## config.mk

```make
export PLATFORM = ihp-sg13g2
export DESIGN_NAME = game_control_mp
export DESIGN_NICKNAME = d
export VERILOG_FILES = /design/src/rtl/game_control_mp.sv
export SDC_FILE = /design/constraint.sdc
export NUM_CORES = 1
export LEC_CHECK = 0
export BUFFER_PORTS_ARGS = -buffer_cell sg13g2_buf_2
export CAP_MARGIN = 5
export CORE_AREA = 20 20 83 86
export DETAILED_ROUTE_END_ITERATION = 8
export DIE_AREA = 0 0 103 106
export PLACE_DENSITY = 0.53
export SLEW_MARGIN = 20
export SYNTH_ARGS = -nofsm -noshare
export SYNTH_HDL_FRONTEND = slang
export SYNTH_SLANG_ARGS = --single-unit
```

## constraint.sdc

```tcl
create_clock -name clk -period 2.16 [get_ports clk]
set_input_delay 0.324 -clock clk [delete_from_list [all_inputs] [get_ports clk]]
set_output_delay 0.324 -clock clk [all_outputs]
set_load 0.05 [all_outputs]
```

## src/rtl/game_control_mp.sv

```systemverilog
`default_nettype none
// ============================================================================
// Module   : game_control_mp
// Brief    : Multi-player game sequencer. Steps START -> ROLL -> CHOOSE -> END
//            on rising edges of a shared strobe, passes turns round-robin,
//            handles player elimination, a turn limit that ends in a draw,
//            and restart from END.
// Revision : 1.0 - initial release
// ============================================================================
module game_control_mp #(
    parameter int NUM_PLAYERS = 2,
    parameter int TURN_W      = 4,
    parameter int MAX_TURNS   = 15,
    parameter int PLAYER_W    = (NUM_PLAYERS > 1) ? $clog2(NUM_PLAYERS) : 1
) (
    input  logic                   clk,
    input  logic                   rst_n,
    input  logic                   pulse_i,
    input  logic [1:0]             choose_result,
    output logic                   pulse_o,
    output logic [1:0]             state,
    output logic [TURN_W-1:0]      turns,
    output logic [PLAYER_W-1:0]    player,
    output logic [NUM_PLAYERS-1:0] active,
    output logic                   won,
    output logic                   draw,
    output logic [PLAYER_W-1:0]    winner
);

    // State encoding doubles as the demux select on the state output.
    localparam logic [1:0] c_ST_START  = 2'b00;
    localparam logic [1:0] c_ST_ROLL   = 2'b01;
    localparam logic [1:0] c_ST_CHOOSE = 2'b10;
    localparam logic [1:0] c_ST_END    = 2'b11;

    localparam logic [1:0] c_RES_CONTINUE  = 2'b00;
    localparam logic [1:0] c_RES_ELIMINATE = 2'b01;
    localparam logic [1:0] c_RES_WON       = 2'b10;
    localparam logic [1:0] c_RES_PASS      = 2'b11;

    localparam logic [TURN_W-1:0]      c_MAX_TURNS = TURN_W'(MAX_TURNS);
    localparam logic [TURN_W-1:0]      c_TURN_ONE  = TURN_W'(1);
    localparam logic [NUM_PLAYERS-1:0] c_ALL_ON    = {NUM_PLAYERS{1'b1}};

    logic [1:0]             r_state;
    logic [1:0]             w_state_nx;
    logic                   r_pulse_q;
    logic                   r_pulse_o;
    logic [TURN_W-1:0]      r_turns,  w_turns_nx;
    logic [PLAYER_W-1:0]    r_player, w_player_nx;
    logic [NUM_PLAYERS-1:0] r_active, w_active_nx;
    logic                   r_won,    w_won_nx;
    logic                   r_draw,   w_draw_nx;
    logic [PLAYER_W-1:0]    r_winner, w_winner_nx;
    logic                   w_pulse_o_nx;

    logic                   w_ev;
    logic                   w_at_limit;
    logic [NUM_PLAYERS-1:0] w_active_elim;
    logic [NUM_PLAYERS-1:0] w_mask;
    logic [PLAYER_W-1:0]    w_next;
    logic                   w_found;
    logic [PLAYER_W-1:0]    w_idx;
    logic [3:0]             w_remain_cnt;
    logic [PLAYER_W-1:0]    w_remain_idx;

    assign w_ev       = pulse_i & ~r_pulse_q;
    assign w_at_limit = (r_turns == c_MAX_TURNS);

    // Survivor mask, survivor count and lowest survivor if the current player is removed.
    always_comb begin
        w_active_elim = r_active;
        w_remain_cnt  = 4'd0;
        w_remain_idx  = '0;
        for (int i = 0; i < NUM_PLAYERS; i++) begin
            if (PLAYER_W'(i) == r_player) begin
                w_active_elim[i] = 1'b0;
            end
        end
        for (int i = NUM_PLAYERS - 1; i >= 0; i--) begin
            if (w_active_elim[i]) begin
                w_remain_cnt = w_remain_cnt + 4'd1;
                w_remain_idx = PLAYER_W'(i);
            end
        end
    end

    // Round-robin search for the next active player after the current one.
    always_comb begin
        w_mask  = (choose_result == c_RES_ELIMINATE) ? w_active_elim : r_active;
        w_next  = r_player;
        w_found = 1'b0;
        w_idx   = '0;
        for (int k = 1; k <= NUM_PLAYERS; k++) begin
            w_idx = PLAYER_W'((int'(r_player) + k) % NUM_PLAYERS);
            if (!w_found && w_mask[w_idx]) begin
                w_next  = w_idx;
                w_found = 1'b1;
            end
        end
    end

    // Next-state and next-datapath decisions, one event per clock.
    always_comb begin
        w_state_nx  = r_state;
        w_turns_nx  = r_turns;
        w_player_nx = r_player;
        w_active_nx = r_active;
        w_won_nx    = r_won;
        w_draw_nx   = r_draw;
        w_winner_nx = r_winner;
        if (w_ev) begin
            case (r_state)
                c_ST_START: begin
                    w_state_nx  = c_ST_ROLL;
                    w_turns_nx  = c_TURN_ONE;
                    w_player_nx = '0;
                    w_active_nx = c_ALL_ON;
                    w_won_nx    = 1'b0;
                    w_draw_nx   = 1'b0;
                    w_winner_nx = '0;
                end
                c_ST_ROLL: begin
                    w_state_nx = c_ST_CHOOSE;
                end
                c_ST_CHOOSE: begin
                    case (choose_result)
                        c_RES_WON: begin
                            w_state_nx  = c_ST_END;
                            w_won_nx    = 1'b1;
                            w_winner_nx = r_player;
                        end
                        c_RES_CONTINUE: begin
                            if (w_at_limit) begin
                                w_state_nx = c_ST_END;
                                w_draw_nx  = 1'b1;
                            end else begin
                                w_state_nx = c_ST_ROLL;
                                w_turns_nx = r_turns + c_TURN_ONE;
                            end
                        end
                        c_RES_PASS: begin
                            if (w_at_limit) begin
                                w_state_nx = c_ST_END;
                                w_draw_nx  = 1'b1;
                            end else begin
                                w_state_nx  = c_ST_ROLL;
                                w_turns_nx  = r_turns + c_TURN_ONE;
                                w_player_nx = w_next;
                            end
                        end
                        default: begin
                            w_active_nx = w_active_elim;
                            if (w_remain_cnt == 4'd0) begin
                                w_state_nx = c_ST_END;
                            end else if (w_remain_cnt == 4'd1) begin
                                w_state_nx  = c_ST_END;
                                w_won_nx    = 1'b1;
                                w_winner_nx = w_remain_idx;
                            end else if (w_at_limit) begin
                                w_state_nx = c_ST_END;
                                w_draw_nx  = 1'b1;
                            end else begin
                                w_state_nx  = c_ST_ROLL;
                                w_turns_nx  = r_turns + c_TURN_ONE;
                                w_player_nx = w_next;
                            end
                        end
                    endcase
                end
                default: begin
                    // END: results stay visible until the next game starts.
                    w_state_nx = c_ST_START;
                end
            endcase
        end
        w_pulse_o_nx = (w_state_nx == c_ST_ROLL) && (r_state != c_ST_ROLL);
    end

    // State register.
    always_ff @(posedge clk or negedge rst_n) begin
        if (!rst_n) begin
            r_state <= c_ST_START;
        end else begin
            r_state <= w_state_nx;
        end
    end

    // Datapath registers: edge detector, turn bookkeeping and result flags.
    always_ff @(posedge clk or negedge rst_n) begin
        if (!rst_n) begin
            r_pulse_q <= 1'b0;
            r_pulse_o <= 1'b0;
            r_turns   <= '0;
            r_player  <= '0;
            r_active  <= c_ALL_ON;
            r_won     <= 1'b0;
            r_draw    <= 1'b0;
            r_winner  <= '0;
        end else begin
            r_pulse_q <= pulse_i;
            r_pulse_o <= w_pulse_o_nx;
            r_turns   <= w_turns_nx;
            r_player  <= w_player_nx;
            r_active  <= w_active_nx;
            r_won     <= w_won_nx;
            r_draw    <= w_draw_nx;
            r_winner  <= w_winner_nx;
        end
    end

    // Outputs are driven straight from registers.
    always_comb begin
        state   = r_state;
        pulse_o = r_pulse_o;
        turns   = r_turns;
        player  = r_player;
        active  = r_active;
        won     = r_won;
        draw    = r_draw;
        winner  = r_winner;
    end

endmodule
`default_nettype wire

```

# After elaboration in Yosys (flattened, before gate mapping)

Cells that the tools add are included.

Register bits: 14
Bits in latches: 0
Memory bits (writable): 0
Bits in read-only memories: 0
Input port bits: 5
Output and inout port bits: 13
Logic and storage cells: 95
Memories kept: 0

$add $sub $neg: 4
Multiply operators: 0
Divide/modulo/power cells: 0
Order comparisons: 2
Eq/ne operators: 19
Shift operators: 0
Mux-type cells: 45
Bitwise operators: 2
Reductions and logical operators: 14

Operator list:

| operator            | number |
|---|---|
| $mux 1              | 22 |
| $ne 3x3->1 const B  | 6 |
| $mux 4              | 4 |
| $pmux 1 s2          | 8 |
| $pmux 4 s2          | 2 |
| $reduce_and 5->1    | 3 |
| $mux 2              | 6 |
| $add 4x1->4 const B | 2 |
| $ne 2x2->1 const B  | 4 |
| $pmux 2 s2          | 2 |
| $eq 2x1->1 const B  | 3 |
| $eq 2x2->1 const B  | 3 |
| $pmux 2 s3          | 1 |
| $eq 4x1->1 const B  | 1 |
| $eq 4x4->1 const B  | 1 |
| $logic_not 2->1     | 2 |
| $logic_not 4->1     | 1 |
| $lt 1x2->1 const B  | 2 |
| $reduce_or 2->1     | 2 |
| $reduce_and 3->1    | 1 |
| $reduce_or 3->1     | 1 |
| $add 1x1->1 const B | 2 |
| $logic_and 1x1->1   | 2 |
| $ne 2x1->1 const B  | 1 |
| other kinds (4)     | 4 |

# Logic depth before layout (Yosys ltp)

Gate-level depths: netlist of the first run.

Word-level depth: 13
Depth in mapped cells: 5
Mapped depth without buffers: 4

# Worst setup path before layout of the first run

Ideal clock, no wire load.

Path type: register to register
From: reg r_turns[0], in the netlist turns[0]
To: reg r_player, in the netlist player
Library setup time: 0.118 ns
Data arrival time: 0.907 ns
Data required time: 2.042 ns
Setup slack: 1.136 ns
Stages on the path, launching flop included: 5
Buffers on the path: 0
Period minus slack after synthesis: 1.024 ns
Path through: dfrbpq_1 > and4_1 > nor4_1 > a221oi_1 > a21o_1

Longest elaborated chain between the ends: 6

RTL lines:

| item                        | line | text |
|---|---|---|
| start: declaration          | 49   | `logic [TURN_W-1:0] r_turns, w_turns_nx;` |
| start signal: assignment    | 203  | `r_turns <= w_turns_nx;` |
| $eq 4x4->1 (*)              | 68   | `assign w_at_limit = (r_turns == c_MAX_TURNS);` |
| $mux 1 (*)                  | --   |  |
| $mux 1 (2 in a row)         | --   |  |
| $pmux 1 s2 (*) (2 in a row) | --   |  |
| end signal: assignment      | 204  | `r_player <= w_player_nx;` |
| end: declaration            | 50   | `logic [PLAYER_W-1:0] r_player, w_player_nx;` |

Every way passes the cells marked *; elsewhere a longest branch is shown, timed or not. The select of a mux whose other input is x is not followed.
A chain may end at the register's enable or synchronous reset.

# Worst setup path in the final report of the first run

From: reg r_turns[0], in the netlist turns[0]
To: out turns[0]

RTL lines:

| item             | line | text |
|---|---|---|
| end: declaration | 22   | `output logic [TURN_W-1:0] turns,` |

No word-level cell between the ends.

==> metrics.txt, run 1 <==
# TYPE chip_impl_metric gauge
chip_impl_metric{name="yosys.area_share.simple",unit="%"} 26.81
chip_impl_metric{name="syn_area",unit="um^2"} 1381
chip_impl_info{name="timing.rr.end",value="turns[3]"} 1
chip_impl_info{name="netlist_top_cells_area",value="dfrbpq_1, a21oi_1, inv_1, nor2_1, a221oi_1"} 1
chip_impl_metric{name="netlist.area_leader.share",unit="%"} 49.67
chip_impl_metric{name="wl_per_cell",unit="um"} 24.89
chip_impl_info{name="timing.critical_path.slowest_stage_cell",value="dfrbpq_1"} 1
chip_impl_metric{name="seq_area_frac_synth",unit="%"} 49.67
chip_impl_metric{name="post-dp-hpwl",unit="um"} 2064
chip_impl_metric{name="max-vdd-ir-drop",unit="mV"} 2.909
chip_impl_metric{name="clock_tree.buffer_depth",unit=""} 2
chip_impl_metric{name="area_growth_syn_to_fin",unit="%"} 14.06
chip_impl_info{name="final_cell_mix",value="buf_2, dfrbpq_1, inv_1, nor2_1, a21oi_1"} 1
chip_impl_metric{name="routability_congestion_estimate",unit=""} 0.4734
chip_impl_metric{name="grt_start_max_net_pins",unit=""} 9
chip_impl_metric{name="postCtsSetupRepairBufs",unit=""} 0
chip_impl_metric{name="cts_resizes",unit=""} 0
chip_impl_metric{name="number_of_max_fanout_violations_in_the_final_report",unit=""} 0
chip_impl_metric{name="antenna_violating_nets_post_route",unit=""} 0
chip_impl_info{name="cp-endpoint",value="turns[0]"} 1
chip_impl_metric{name="fin_worst_skew",unit="ns"} 0.004162
chip_impl_metric{name="finalHoldWorstSlack",unit="ns"} 0.2436
chip_impl_metric{name="crit_path_cell_count",unit=""} 2
chip_impl_metric{name="power.static_leakage",unit="uW"} 0.1415
chip_impl_metric{name="metal3_track_usage_gr",unit="%"} 5.563
chip_impl_info{name="timing.rr.start",value="state[0]"} 1
chip_impl_info{name="cp_top_family",value="buffers and inverters"} 1
chip_impl_metric{name="synth_nets",unit=""} 92
chip_impl_metric{name="synth.mux.area_fraction",unit="%"} 1.314
chip_impl_metric{name="via_count_of_the_first_global_routing_pass",unit=""} 711
chip_impl_metric{name="number_of_hold_slack_violations_in_the_final_timing_report",unit=""} 0
chip_impl_metric{name="dr_total_vias",unit=""} 685
chip_impl_metric{name="die_w",unit="um"} 103
chip_impl_metric{name="syn_area_per_cell",unit="um^2"} 15.87
chip_impl_metric{name="tap-cell-count",unit=""} 0
chip_impl_metric{name="cts_max_level",unit=""} 1
chip_impl_info{name="dominant_combinational_cell_family_by_area_after_synthesis",value="simple AND/OR/NAND/NOR gates"} 1
chip_impl_metric{name="synth_compound_gate_area_share",unit="%"} 14.71
chip_impl_info{name="crit_path_end_kind",value="output pin"} 1
chip_impl_metric{name="globalRoutemetal2Util",unit="%"} 9.517
chip_impl_info{name="synth_largest_area_cell",value="dfrbpq_1"} 1
chip_impl_metric{name="detail_route.first_pass.iterations",unit=""} 4
chip_impl_metric{name="critPathMaxFanout",unit=""} 8
chip_impl_info{name="clock-root-buffer",value="buf_2"} 1
chip_impl_metric{name="cts.clk_slew.worst_paths",unit="ns"} 0.08
chip_impl_info{name="outcome",value="finished clean"} 1
chip_impl_metric{name="cap_violations",unit=""} 0
chip_impl_metric{name="first_pass_grt_wire_length",unit="um"} 4240
chip_impl_metric{name="cts-buffers-inserted",unit=""} 3
chip_impl_metric{name="antenna_found_initial",unit=""} 0
chip_impl_metric{name="floorplan.die.height",unit="um"} 106
chip_impl_metric{name="arrival",unit="ns"} 0.71
chip_impl_info{name="timing.critical_path.from_type",value="register"} 1
chip_impl_metric{name="wl",unit="um"} 2713
chip_impl_metric{name="reg2reg_setup_slack",unit="ns"} 1.20
chip_impl_metric{name="initial_core_util",unit="%"} 36.59
chip_impl_info{name="timing.critical_path.cells",value="buf_1 > buf_2"} 1
chip_impl_metric{name="syn_inst",unit=""} 87
chip_impl_metric{name="clk-insertion-delay-late",unit="ns"} 0.18
chip_impl_metric{name="placementRows",unit=""} 16
chip_impl_info{name="grt_most_used_layer",value="Metal2"} 1
chip_impl_info{name="grt_setup_unrepaired",value="false"} 1
chip_impl_metric{name="worst_case_reg_to_reg_path_depth",unit=""} 4
chip_impl_metric{name="max_slew.worst_pin.slew",unit="ns"} 0.2692
chip_impl_metric{name="hold_buffers",unit=""} 0
chip_impl_info{name="cts_tree",value="done"} 1
chip_impl_metric{name="cp_data_required_time",unit="ns"} 1.84
chip_impl_metric{name="holdPathStages",unit=""} 1
chip_impl_metric{name="fin_nets",unit=""} 116
chip_impl_metric{name="final.fill_count",unit=""} 242
chip_impl_info{name="path_class",value="register to output pin"} 1
chip_impl_info{name="leading_cell_type_in_the_layout_fill_and_taps_excluded",value="buf_2"} 1
chip_impl_metric{name="antenna_cells",unit=""} 0
chip_impl_metric{name="grt_remaining_overflow",unit=""} 0
chip_impl_metric{name="synth.distinct_cells",unit=""} 26
chip_impl_metric{name="cp_num_buf_inv",unit=""} 2
chip_impl_metric{name="ys.warnings.count",unit=""} 1
chip_impl_info{name="crit_path_start",value="turns[0]"} 1
chip_impl_metric{name="setup_viols_final",unit=""} 0
chip_impl_metric{name="drtIter0Drc",unit=""} 41
chip_impl_info{name="worst_hold_path_type",value="input pin to register"} 1
chip_impl_metric{name="yosys.area_share.xor_xnor",unit="%"} 2.103
chip_impl_metric{name="final_min_period_over_clock_period",unit="%"} 47.79
chip_impl_metric{name="timing.final.crit_period",unit="ns"} 1.032
chip_impl_metric{name="ys_seq_elements",unit=""} 14
chip_impl_metric{name="critPathMaxStageDelay",unit="ns"} 0.20
chip_impl_metric{name="worst_slew_margin_rel",unit="%"} 89.26
chip_impl_metric{name="maxSlewViolCount",unit=""} 0
chip_impl_metric{name="core-area",unit="um^2"} 3774
chip_impl_metric{name="metal4_track_usage_gr",unit="%"} 0
chip_impl_metric{name="grt_use_total",unit="%"} 3.622
chip_impl_metric{name="drc_errors",unit=""} 0
chip_impl_metric{name="avgViaCountPerCell",unit=""} 6.284
chip_impl_metric{name="io_buffers",unit=""} 17
chip_impl_metric{name="drive_gt1_share",unit="%"} 22.94
chip_impl_metric{name="die-area",unit="um^2"} 10920
chip_impl_metric{name="max_freq",unit="MHz"} 968.7
chip_impl_metric{name="tns",unit="ns"} 0
chip_impl_metric{name="tritoncts_num_sinks",unit=""} 14
chip_impl_metric{name="boundaryPins",unit=""} 18
chip_impl_metric{name="p_per_area",unit="nW/um^2"} 630.9
-- through the flow --
step / util (%) / area (um^2) / power (uW) / setup WS, ns / instances
floorplan: - / 1381 / 804.6 / 1.136 / 87
global placement: 41.01 / 1548 / 926.2 / 1.041 / 106
detailed placement: 41.01 / 1548 / 926.4 / 1.018 / 106
CTS: 41.73 / 1575 / 1007 / 1.097 / 109
global route: 41.73 / 1575 / 1047 / 1.056 / 109
finish: 41.73 / 1575 / 993.6 / 1.128 / 109
-- area by class of cell --
type                       count  area [um^2]  share of cell area, %
sequential                    14        685.8                  43.55
multi-input combinational     60        620.5                  39.40
timing repair buffer          20        176.0                  11.18
inverter                      12        65.32                  4.147
clock buffer                   3        27.22                  1.728
-- logic make-up after synthesis --
logic type / Yosys count
buf+inv: 13
flops: 14
simple gates: 38
mux: 1
xor+xnor: 2
compound gates: 19
-- synth_stat cells --
master    count
nor3_2        1
nand4_1       4
a221oi_1      3
nand3_1       4
nor2_2        2
and4_1        1
o21ai_1       3
nand2b_1      2
nor3_1        3
nor4_1        2
mux2_1        1
dfrbpq_1     14
inv_1        12
a21oi_1       8
nor2b_1       2
buf_2         1
xnor2_1       1
nand2_1       3
nand3b_1      2
nand2b_2      1
nor2_1        9
a21o_1        3
nor2b_2       1
and3_1        1
a22oi_1       2
xor2_1        1
-- per-layer routing --
metal | wire [um] | vias up
Metal4 | 58 | 0
Metal5 | 0 | -
Metal2 | 1392 | 309
Metal1 | - | 363
Metal3 | 1262 | 13
-- flip-flops by register name (all words and copies together) (netlist names) --
| signal | cells |
|---|---|
| active | 2 |
| draw | 1 |
| player | 1 |
| pulse_o | 1 |
| r_pulse_q | 1 |
| state | 2 |
| turns | 4 |
| winner | 1 |
| won | 1 |
-- power by group --
part           internal, uW  switching (uW)
registers               470            63.0
clock network          28.1            52.2
logic                   118             263
-- how the worst min path moves through the flow --
stage	from	to	slack, ns
3_5_place_dp	draw	draw	0.29
4_1_cts	pulse_i	r_pulse_q	0.23
2_1_floorplan	active[0]	active[0]	0.28
6_report	pulse_i	r_pulse_q	0.24
5_1_grt	pulse_i	r_pulse_q	0.22
3_3_place_gp	draw	draw	0.28
Power figures use the tool's default switching activity.
==> run 2, diff against run 1 <==
==> constraint.sdc (replaced) <==
create_clock -name clk -period 1 [get_ports clk]
set_input_delay 0.15 -clock clk [delete_from_list [all_inputs] [get_ports clk]]
set_output_delay 0.15 -clock clk [all_outputs]
set_load 0.05 [all_outputs]
==> run 2 against run 1 <==
  * Power rose by 120%
  * Critical path depth up 3
  * Combinational power grew 130%
  * Clock power is 130% higher
  * Die area unchanged
  * Clock-buffer cell count grew 1
  * Clock skew is 0.010 ns higher
  * Core utilization up 2.8 points
==> metrics.txt, run 2 (same netlist as run 1, synthesis figures left out) <==
# TYPE chip_impl_metric gauge
chip_impl_info{name="cp-endpoint",value="turns[1]"} 1
chip_impl_metric{name="die-area",unit="um^2"} 10920
chip_impl_metric{name="post-dp-hpwl",unit="um"} 2087
chip_impl_metric{name="detail_route.first_pass.iterations",unit=""} 4
chip_impl_metric{name="routability_congestion_estimate",unit=""} 0.4746
chip_impl_metric{name="worst_case_reg_to_reg_path_depth",unit=""} 5
chip_impl_metric{name="tritoncts_num_sinks",unit=""} 14
chip_impl_metric{name="area_growth_syn_to_fin",unit="%"} 21.81
chip_impl_metric{name="initial_core_util",unit="%"} 36.59
chip_impl_metric{name="grt_use_total",unit="%"} 3.612
chip_impl_metric{name="max-vdd-ir-drop",unit="mV"} 5.875
chip_impl_info{name="timing.critical_path.cells",value="nand2b_2 > nor2_2 > buf_1 > and3_1 > a221oi_1"} 1
chip_impl_metric{name="placed_cells",unit=""} 110
chip_impl_metric{name="cts_resizes",unit=""} 0
chip_impl_metric{name="antenna_violating_nets_post_route",unit=""} 0
chip_impl_info{name="timing.critical_path.slowest_stage_cell",value="dfrbpq_1"} 1
chip_impl_metric{name="reg2reg_setup_slack",unit="ns"} 0.04
chip_impl_metric{name="number_of_max_fanout_violations_in_the_final_report",unit=""} 0
chip_impl_metric{name="max_slew.worst_pin.slew",unit="ns"} 0.2521
chip_impl_info{name="cts_tree",value="done"} 1
chip_impl_metric{name="number_of_cells_in_the_finished_layout_apart_from_fillers",unit=""} 123
chip_impl_metric{name="postCtsSetupRepairBufs",unit=""} 0
chip_impl_metric{name="switching_power",unit="uW"} 829.7
chip_impl_metric{name="critPathMaxFanout",unit=""} 7
chip_impl_metric{name="ff_latch_area",unit="um^2"} 687.7
chip_impl_metric{name="avgViaCountPerCell",unit=""} 5.886
chip_impl_info{name="cp_top_family",value="simple AND/OR/NAND/NOR gates"} 1
chip_impl_info{name="clock-root-buffer",value="buf_2"} 1
chip_impl_metric{name="core-area",unit="um^2"} 3774
chip_impl_info{name="path_class",value="register to register"} 1
chip_impl_info{name="worst_hold_path_type",value="input pin to register"} 1
chip_impl_metric{name="fin_nets",unit=""} 129
chip_impl_metric{name="post-layout-total-power",unit="uW"} 2198
chip_impl_metric{name="via_count_of_the_first_global_routing_pass",unit=""} 727
chip_impl_metric{name="maxSlewViolCount",unit=""} 0
chip_impl_metric{name="timing.final.crit_period",unit="ns"} 0.9588
chip_impl_metric{name="setup_viols_final",unit=""} 0
chip_impl_metric{name="crit_path_cell_count",unit=""} 5
chip_impl_metric{name="placementRows",unit=""} 16
chip_impl_info{name="timing.rr.start",value="r_pulse_q"} 1
chip_impl_info{name="leading_cell_type_in_the_layout_fill_and_taps_excluded",value="buf_2"} 1
chip_impl_metric{name="drive_gt1_share",unit="%"} 22.76
chip_impl_metric{name="power.static_leakage",unit="uW"} 0.1349
chip_impl_metric{name="cts_max_level",unit=""} 1
chip_impl_metric{name="critPathMaxStageDelay",unit="ns"} 0.21
chip_impl_metric{name="cp_data_required_time",unit="ns"} 1.05
chip_impl_metric{name="worst_slew_margin_rel",unit="%"} 89.95
chip_impl_metric{name="tap-cell-count",unit=""} 0
chip_impl_metric{name="arrival",unit="ns"} 1.01
chip_impl_metric{name="cp_num_buf_inv",unit=""} 1
chip_impl_metric{name="hold_buffers",unit=""} 0
chip_impl_metric{name="cts-buffers-inserted",unit=""} 3
chip_impl_metric{name="sequentialPowerShare",unit="%"} 51.9
chip_impl_metric{name="power.combinational.fraction",unit="%"} 39.6
chip_impl_metric{name="fin_area",unit="um^2"} 1682
chip_impl_metric{name="antenna_found_initial",unit=""} 0
chip_impl_metric{name="clk-insertion-delay-late",unit="ns"} 0.18
chip_impl_metric{name="final.fill_count",unit=""} 248
chip_impl_metric{name="cap_violations",unit=""} 0
chip_impl_metric{name="final_min_period_over_clock_period",unit="%"} 95.88
chip_impl_metric{name="io_buffers",unit=""} 17
chip_impl_metric{name="first_pass_grt_wire_length",unit="um"} 4312
chip_impl_metric{name="placed_cell_area",unit="um^2"} 1582
chip_impl_metric{name="max_freq",unit="MHz"} 1043
chip_impl_metric{name="boundaryPins",unit=""} 18
chip_impl_metric{name="wl_per_cell",unit="um"} 22.88
chip_impl_metric{name="max_reg_flops",unit=""} 4
chip_impl_info{name="outcome",value="finished clean"} 1
chip_impl_metric{name="fin_worst_skew",unit="ns"} 0.01429
chip_impl_metric{name="cellInternalPower",unit="uW"} 1368
chip_impl_metric{name="antenna_cells",unit=""} 0
chip_impl_metric{name="grt_start_max_net_pins",unit=""} 9
chip_impl_metric{name="drc_errors",unit=""} 0
chip_impl_metric{name="p_per_area",unit="nW/um^2"} 1307
chip_impl_metric{name="dr_total_vias",unit=""} 724
chip_impl_metric{name="wl",unit="um"} 2814
chip_impl_info{name="crit_path_start",value="r_pulse_q"} 1
chip_impl_metric{name="floorplan.die.height",unit="um"} 106
chip_impl_metric{name="die_w",unit="um"} 103
chip_impl_info{name="crit_path_end_kind",value="register"} 1
chip_impl_metric{name="multi_input_area",unit="um^2"} 620.5
chip_impl_info{name="timing.critical_path.from_type",value="register"} 1
chip_impl_metric{name="holdPathStages",unit=""} 1
chip_impl_metric{name="clock_tree.buffer_depth",unit=""} 2
chip_impl_info{name="timing.rr.end",value="turns[1]"} 1
chip_impl_metric{name="cts.clk_slew.worst_paths",unit="ns"} 0.09
chip_impl_metric{name="number_of_hold_slack_violations_in_the_final_timing_report",unit=""} 0
chip_impl_metric{name="switching_share",unit="%"} 37.75
chip_impl_metric{name="grt_remaining_overflow",unit=""} 0
chip_impl_info{name="final_cell_mix",value="buf_2, buf_1, dfrbpq_1, inv_1, nor2_1"} 1
chip_impl_metric{name="drtIter0Drc",unit=""} 68
chip_impl_metric{name="clock_power_share",unit="%"} 8.5
-- run 2: worst min path at each step --
stage / startpoint / endpoint
after CTS: pulse_i / r_pulse_q
after global routing: pulse_i / r_pulse_q
after detailed placement: pulse_i / r_pulse_q
after floorplan: pulse_i / r_pulse_q
final: pulse_i / r_pulse_q
after global placement: pulse_i / r_pulse_q
-- run 2: final cells by class --
class | instances | area share [%]
inverters | 12 | 3.883
multi-input cells | 60 | 36.89
flip-flops and latches | 14 | 40.88
clock buffers | 4 | 2.050
repair buffers | 33 | 16.29
-- run 2: routing by layer --
metal	up-vias	wire (um)	global-route usage [%]
Metal1	387	-	-
Metal2	328	1515	8.874
Metal3	9	1260	5.991
Metal4	0	38	0
Metal5	-	0	0
-- run 2: power by group through the flow --
stage | sequential [uW] | clock (uW) | combinational, uW
2_1_floorplan | 1390 | 0 | 347
3_3_place_gp | 1160 | 0 | 859
3_5_place_dp | 1160 | 0 | 863
4_1_cts | 1140 | 193 | 863
5_1_grt | 1160 | 208 | 943
6_report | 1140 | 188 | 870
-- run 2: through the flow --
step	utilization [%]	TNS (ns)	hold WS, ns	worst slack [ns]
after floorplan	-	0	0.1822	0.01242
after global placement	41.92	0	0.2597	0.09575
after detailed placement	41.92	0	0.2624	0.08103
after CTS	42.84	0	0.05811	0.05933
after global routing	44.57	-0.02771	0.04666	-0.02386
final	44.57	0	0.05918	0.04117
==> run 3, diff against run 2 <==
--- a/config.mk
+++ b/config.mk
@@ -10,8 +10,8 @@
 export CORE_AREA = 20 20 83 86
 export DETAILED_ROUTE_END_ITERATION = 8
 export DIE_AREA = 0 0 103 106
-export PLACE_DENSITY = 0.53
-export SLEW_MARGIN = 20
+export PLACE_DENSITY_LB_ADDON = 0.2
+export SLEW_MARGIN = 5
 export SYNTH_ARGS = -nofsm -noshare
 export SYNTH_HDL_FRONTEND = slang
 export SYNTH_SLANG_ARGS = --single-unit
==> run 3 against run 2 <==
  * Core utilization decreased by 0.87 points
  * Register-to-register slack improved by 0.04 ns
  * Die area unchanged
  * Routed wire length decreased by 4.4%
  * Combinational power about the same
  * Cell count decreased by 4.1%
  * Flip-flop and latch count unchanged
  * Sequential power about the same
  * Critical path depth decreased by 1
  * Critical path type unchanged
==> metrics.txt, run 3 (same netlist as run 1, synthesis figures left out) <==
# TYPE chip_impl_metric gauge
chip_impl_metric{name="tritoncts_num_sinks",unit=""} 14
chip_impl_metric{name="wl_per_cell",unit="um"} 22.79
chip_impl_metric{name="setup_viols_final",unit=""} 0
chip_impl_metric{name="placed_cell_area",unit="um^2"} 1577
chip_impl_info{name="worst_hold_path_type",value="input pin to register"} 1
chip_impl_metric{name="max_freq",unit="MHz"} 1094
chip_impl_metric{name="wl_metal4",unit="um"} 34
chip_impl_info{name="clock-root-buffer",value="buf_2"} 1
chip_impl_info{name="grt_setup_unrepaired",value="false"} 1
chip_impl_metric{name="core-area",unit="um^2"} 3774
chip_impl_info{name="cts_tree",value="done"} 1
chip_impl_metric{name="first_pass_grt_wire_length",unit="um"} 4449
chip_impl_metric{name="wl",unit="um"} 2689
chip_impl_metric{name="p_per_area",unit="nW/um^2"} 1324
chip_impl_metric{name="boundaryPins",unit=""} 18
chip_impl_info{name="final_cell_mix",value="buf_2, dfrbpq_1, inv_1, nor2_1"} 1
chip_impl_metric{name="maxSlewViolCount",unit=""} 0
chip_impl_metric{name="tap-cell-count",unit=""} 0
chip_impl_metric{name="tns",unit="ns"} 0
chip_impl_metric{name="placementRows",unit=""} 16
chip_impl_info{name="hold_end",value="r_pulse_q"} 1
chip_impl_metric{name="die_w",unit="um"} 103
chip_impl_metric{name="cts_max_level",unit=""} 1
chip_impl_metric{name="initial_core_util",unit="%"} 36.59
chip_impl_metric{name="routability_congestion_estimate",unit=""} 0.4905
chip_impl_metric{name="die-area",unit="um^2"} 10920
chip_impl_metric{name="worst_slew_margin_rel",unit="%"} 89.73
chip_impl_metric{name="antenna_found_initial",unit=""} 0
chip_impl_metric{name="drive_gt1_share",unit="%"} 25.42
chip_impl_metric{name="fin_worst_skew",unit="ns"} 0.002633
chip_impl_metric{name="floorplan.die.height",unit="um"} 106
chip_impl_metric{name="holdPathStages",unit=""} 1
chip_impl_metric{name="area_growth_syn_to_fin",unit="%"} 19.45
chip_impl_metric{name="drc_errors",unit=""} 0
chip_impl_metric{name="placement.setup.worst_slack",unit="ns"} 0.04748
chip_impl_metric{name="timing.final.crit_period",unit="ns"} 0.9139
chip_impl_metric{name="cts-buffers-inserted",unit=""} 3
chip_impl_info{name="timing.rr.start",value="r_pulse_q"} 1
chip_impl_metric{name="max_slew.worst_pin.slew",unit="ns"} 0.2575
chip_impl_metric{name="cts.clk_slew.worst_paths",unit="ns"} 0.08
chip_impl_metric{name="io_buffers",unit=""} 17
chip_impl_info{name="timing.rr.end",value="player"} 1
chip_impl_info{name="path_class",value="register to register"} 1
chip_impl_metric{name="fin_area",unit="um^2"} 1649
chip_impl_info{name="crit_path_end_kind",value="register"} 1
chip_impl_metric{name="max-vdd-ir-drop",unit="mV"} 6.041
chip_impl_metric{name="final_min_period_over_clock_period",unit="%"} 91.39
chip_impl_metric{name="number_of_hold_slack_violations_in_the_final_timing_report",unit=""} 0
chip_impl_metric{name="power.static_leakage",unit="uW"} 0.1369
chip_impl_metric{name="fin_util",unit="%"} 43.70
chip_impl_metric{name="arrival",unit="ns"} 0.98
chip_impl_metric{name="reg2reg_setup_slack",unit="ns"} 0.09
chip_impl_metric{name="cp_data_required_time",unit="ns"} 1.07
chip_impl_metric{name="antenna_cells",unit=""} 0
chip_impl_info{name="leading_cell_type_in_the_layout_fill_and_taps_excluded",value="buf_2"} 1
chip_impl_metric{name="critPathMaxFanout",unit=""} 5
chip_impl_metric{name="final.setup.worst_slack",unit="ns"} 0.08607
chip_impl_metric{name="metal3_wirelength",unit="um"} 1148
chip_impl_metric{name="avgViaCountPerCell",unit=""} 5.915
chip_impl_metric{name="cts_resizes",unit=""} 0
chip_impl_metric{name="worst_case_reg_to_reg_path_depth",unit=""} 4
chip_impl_metric{name="via_count_of_the_first_global_routing_pass",unit=""} 712
chip_impl_metric{name="dr_total_vias",unit=""} 698
chip_impl_info{name="timing.critical_path.from_type",value="register"} 1
chip_impl_metric{name="clock_tree.buffer_depth",unit=""} 2
chip_impl_metric{name="drtIter0Drc",unit=""} 73
chip_impl_metric{name="grt_start_max_net_pins",unit=""} 9
chip_impl_metric{name="detail_route.first_pass.iterations",unit=""} 4
chip_impl_info{name="outcome",value="finished clean"} 1
chip_impl_metric{name="post-layout-total-power",unit="uW"} 2183
chip_impl_metric{name="number_of_max_fanout_violations_in_the_final_report",unit=""} 0
chip_impl_metric{name="cap_violations",unit=""} 0
chip_impl_metric{name="antenna_violating_nets_post_route",unit=""} 0
chip_impl_metric{name="max_reg_flops",unit=""} 4
chip_impl_metric{name="post-dp-hpwl",unit="um"} 2085
chip_impl_metric{name="grt_use_total",unit="%"} 3.689
chip_impl_metric{name="grt_remaining_overflow",unit=""} 0
chip_impl_metric{name="wl_metal2",unit="um"} 1506
chip_impl_info{name="holdCritStartpoint",value="pulse_i"} 1
chip_impl_metric{name="fin_nets",unit=""} 124
chip_impl_metric{name="clk-insertion-delay-late",unit="ns"} 0.17
==> run 3: cell types whose count changed in the layout (fill, tap and decap cells not counted) <==
cell | previous run | this run
buf_1 | 15 | 8
buf_2 | 22 | 24
==> run 3: final cells by class <==
class / count / area [um^2]
Multi-Input combinational cell: 60 / 620.5
Fill cell: 245 / 2125
Clock buffer: 4 / 34.47
Timing Repair Buffer: 28 / 241.3
Sequential cell: 14 / 687.7
Inverter: 12 / 65.32
==> run 3: worst max path at each step <==
stage / from / endpoint
after global placement: choose_result[1] / turns[1]
after detailed placement: choose_result[1] / turns[1]
after CTS: r_pulse_q / turns[1]
after floorplan: turns[1] / player
final: r_pulse_q / player
after global routing: state[1] / state[1]
==> run 3: layer usage <==
metal   track usage, %  share of wire [%]
Metal3           5.464                 43
Metal5               0                  0
Metal4               0                1.3
Metal2           9.977                 56
==> run 3: critical path: stages (launching register included) <==
cell and delay [ns]:
dfrbpq_1 0.21, nand2b_2 0.15, nor4_1 0.21, a221oi_1 0.12, a21o_1 0.13
==> run 3: timing repair <==
action                                  4_1_cts  5_1_grt
endpoints found under the setup margin        0        1
setup buffers                                 0        5
hold buffers                                  0        0
==> run 3: report_power, final <==
group | switching, uW | total (uW) | internal, uW
logic | 595 | 873 | 279
clock network | 109 | 180 | 71.5
registers | 111 | 1130 | 1020
total | 814 | 2180 | 1370
==> run 3: per-stage QoR <==
step                instances  hold slack, ns
floorplan                  87          0.1822
global placement          109          0.2565
detailed placement        109          0.2576
CTS                       113         0.06120
global route              118         0.04670
finish                    118         0.06756
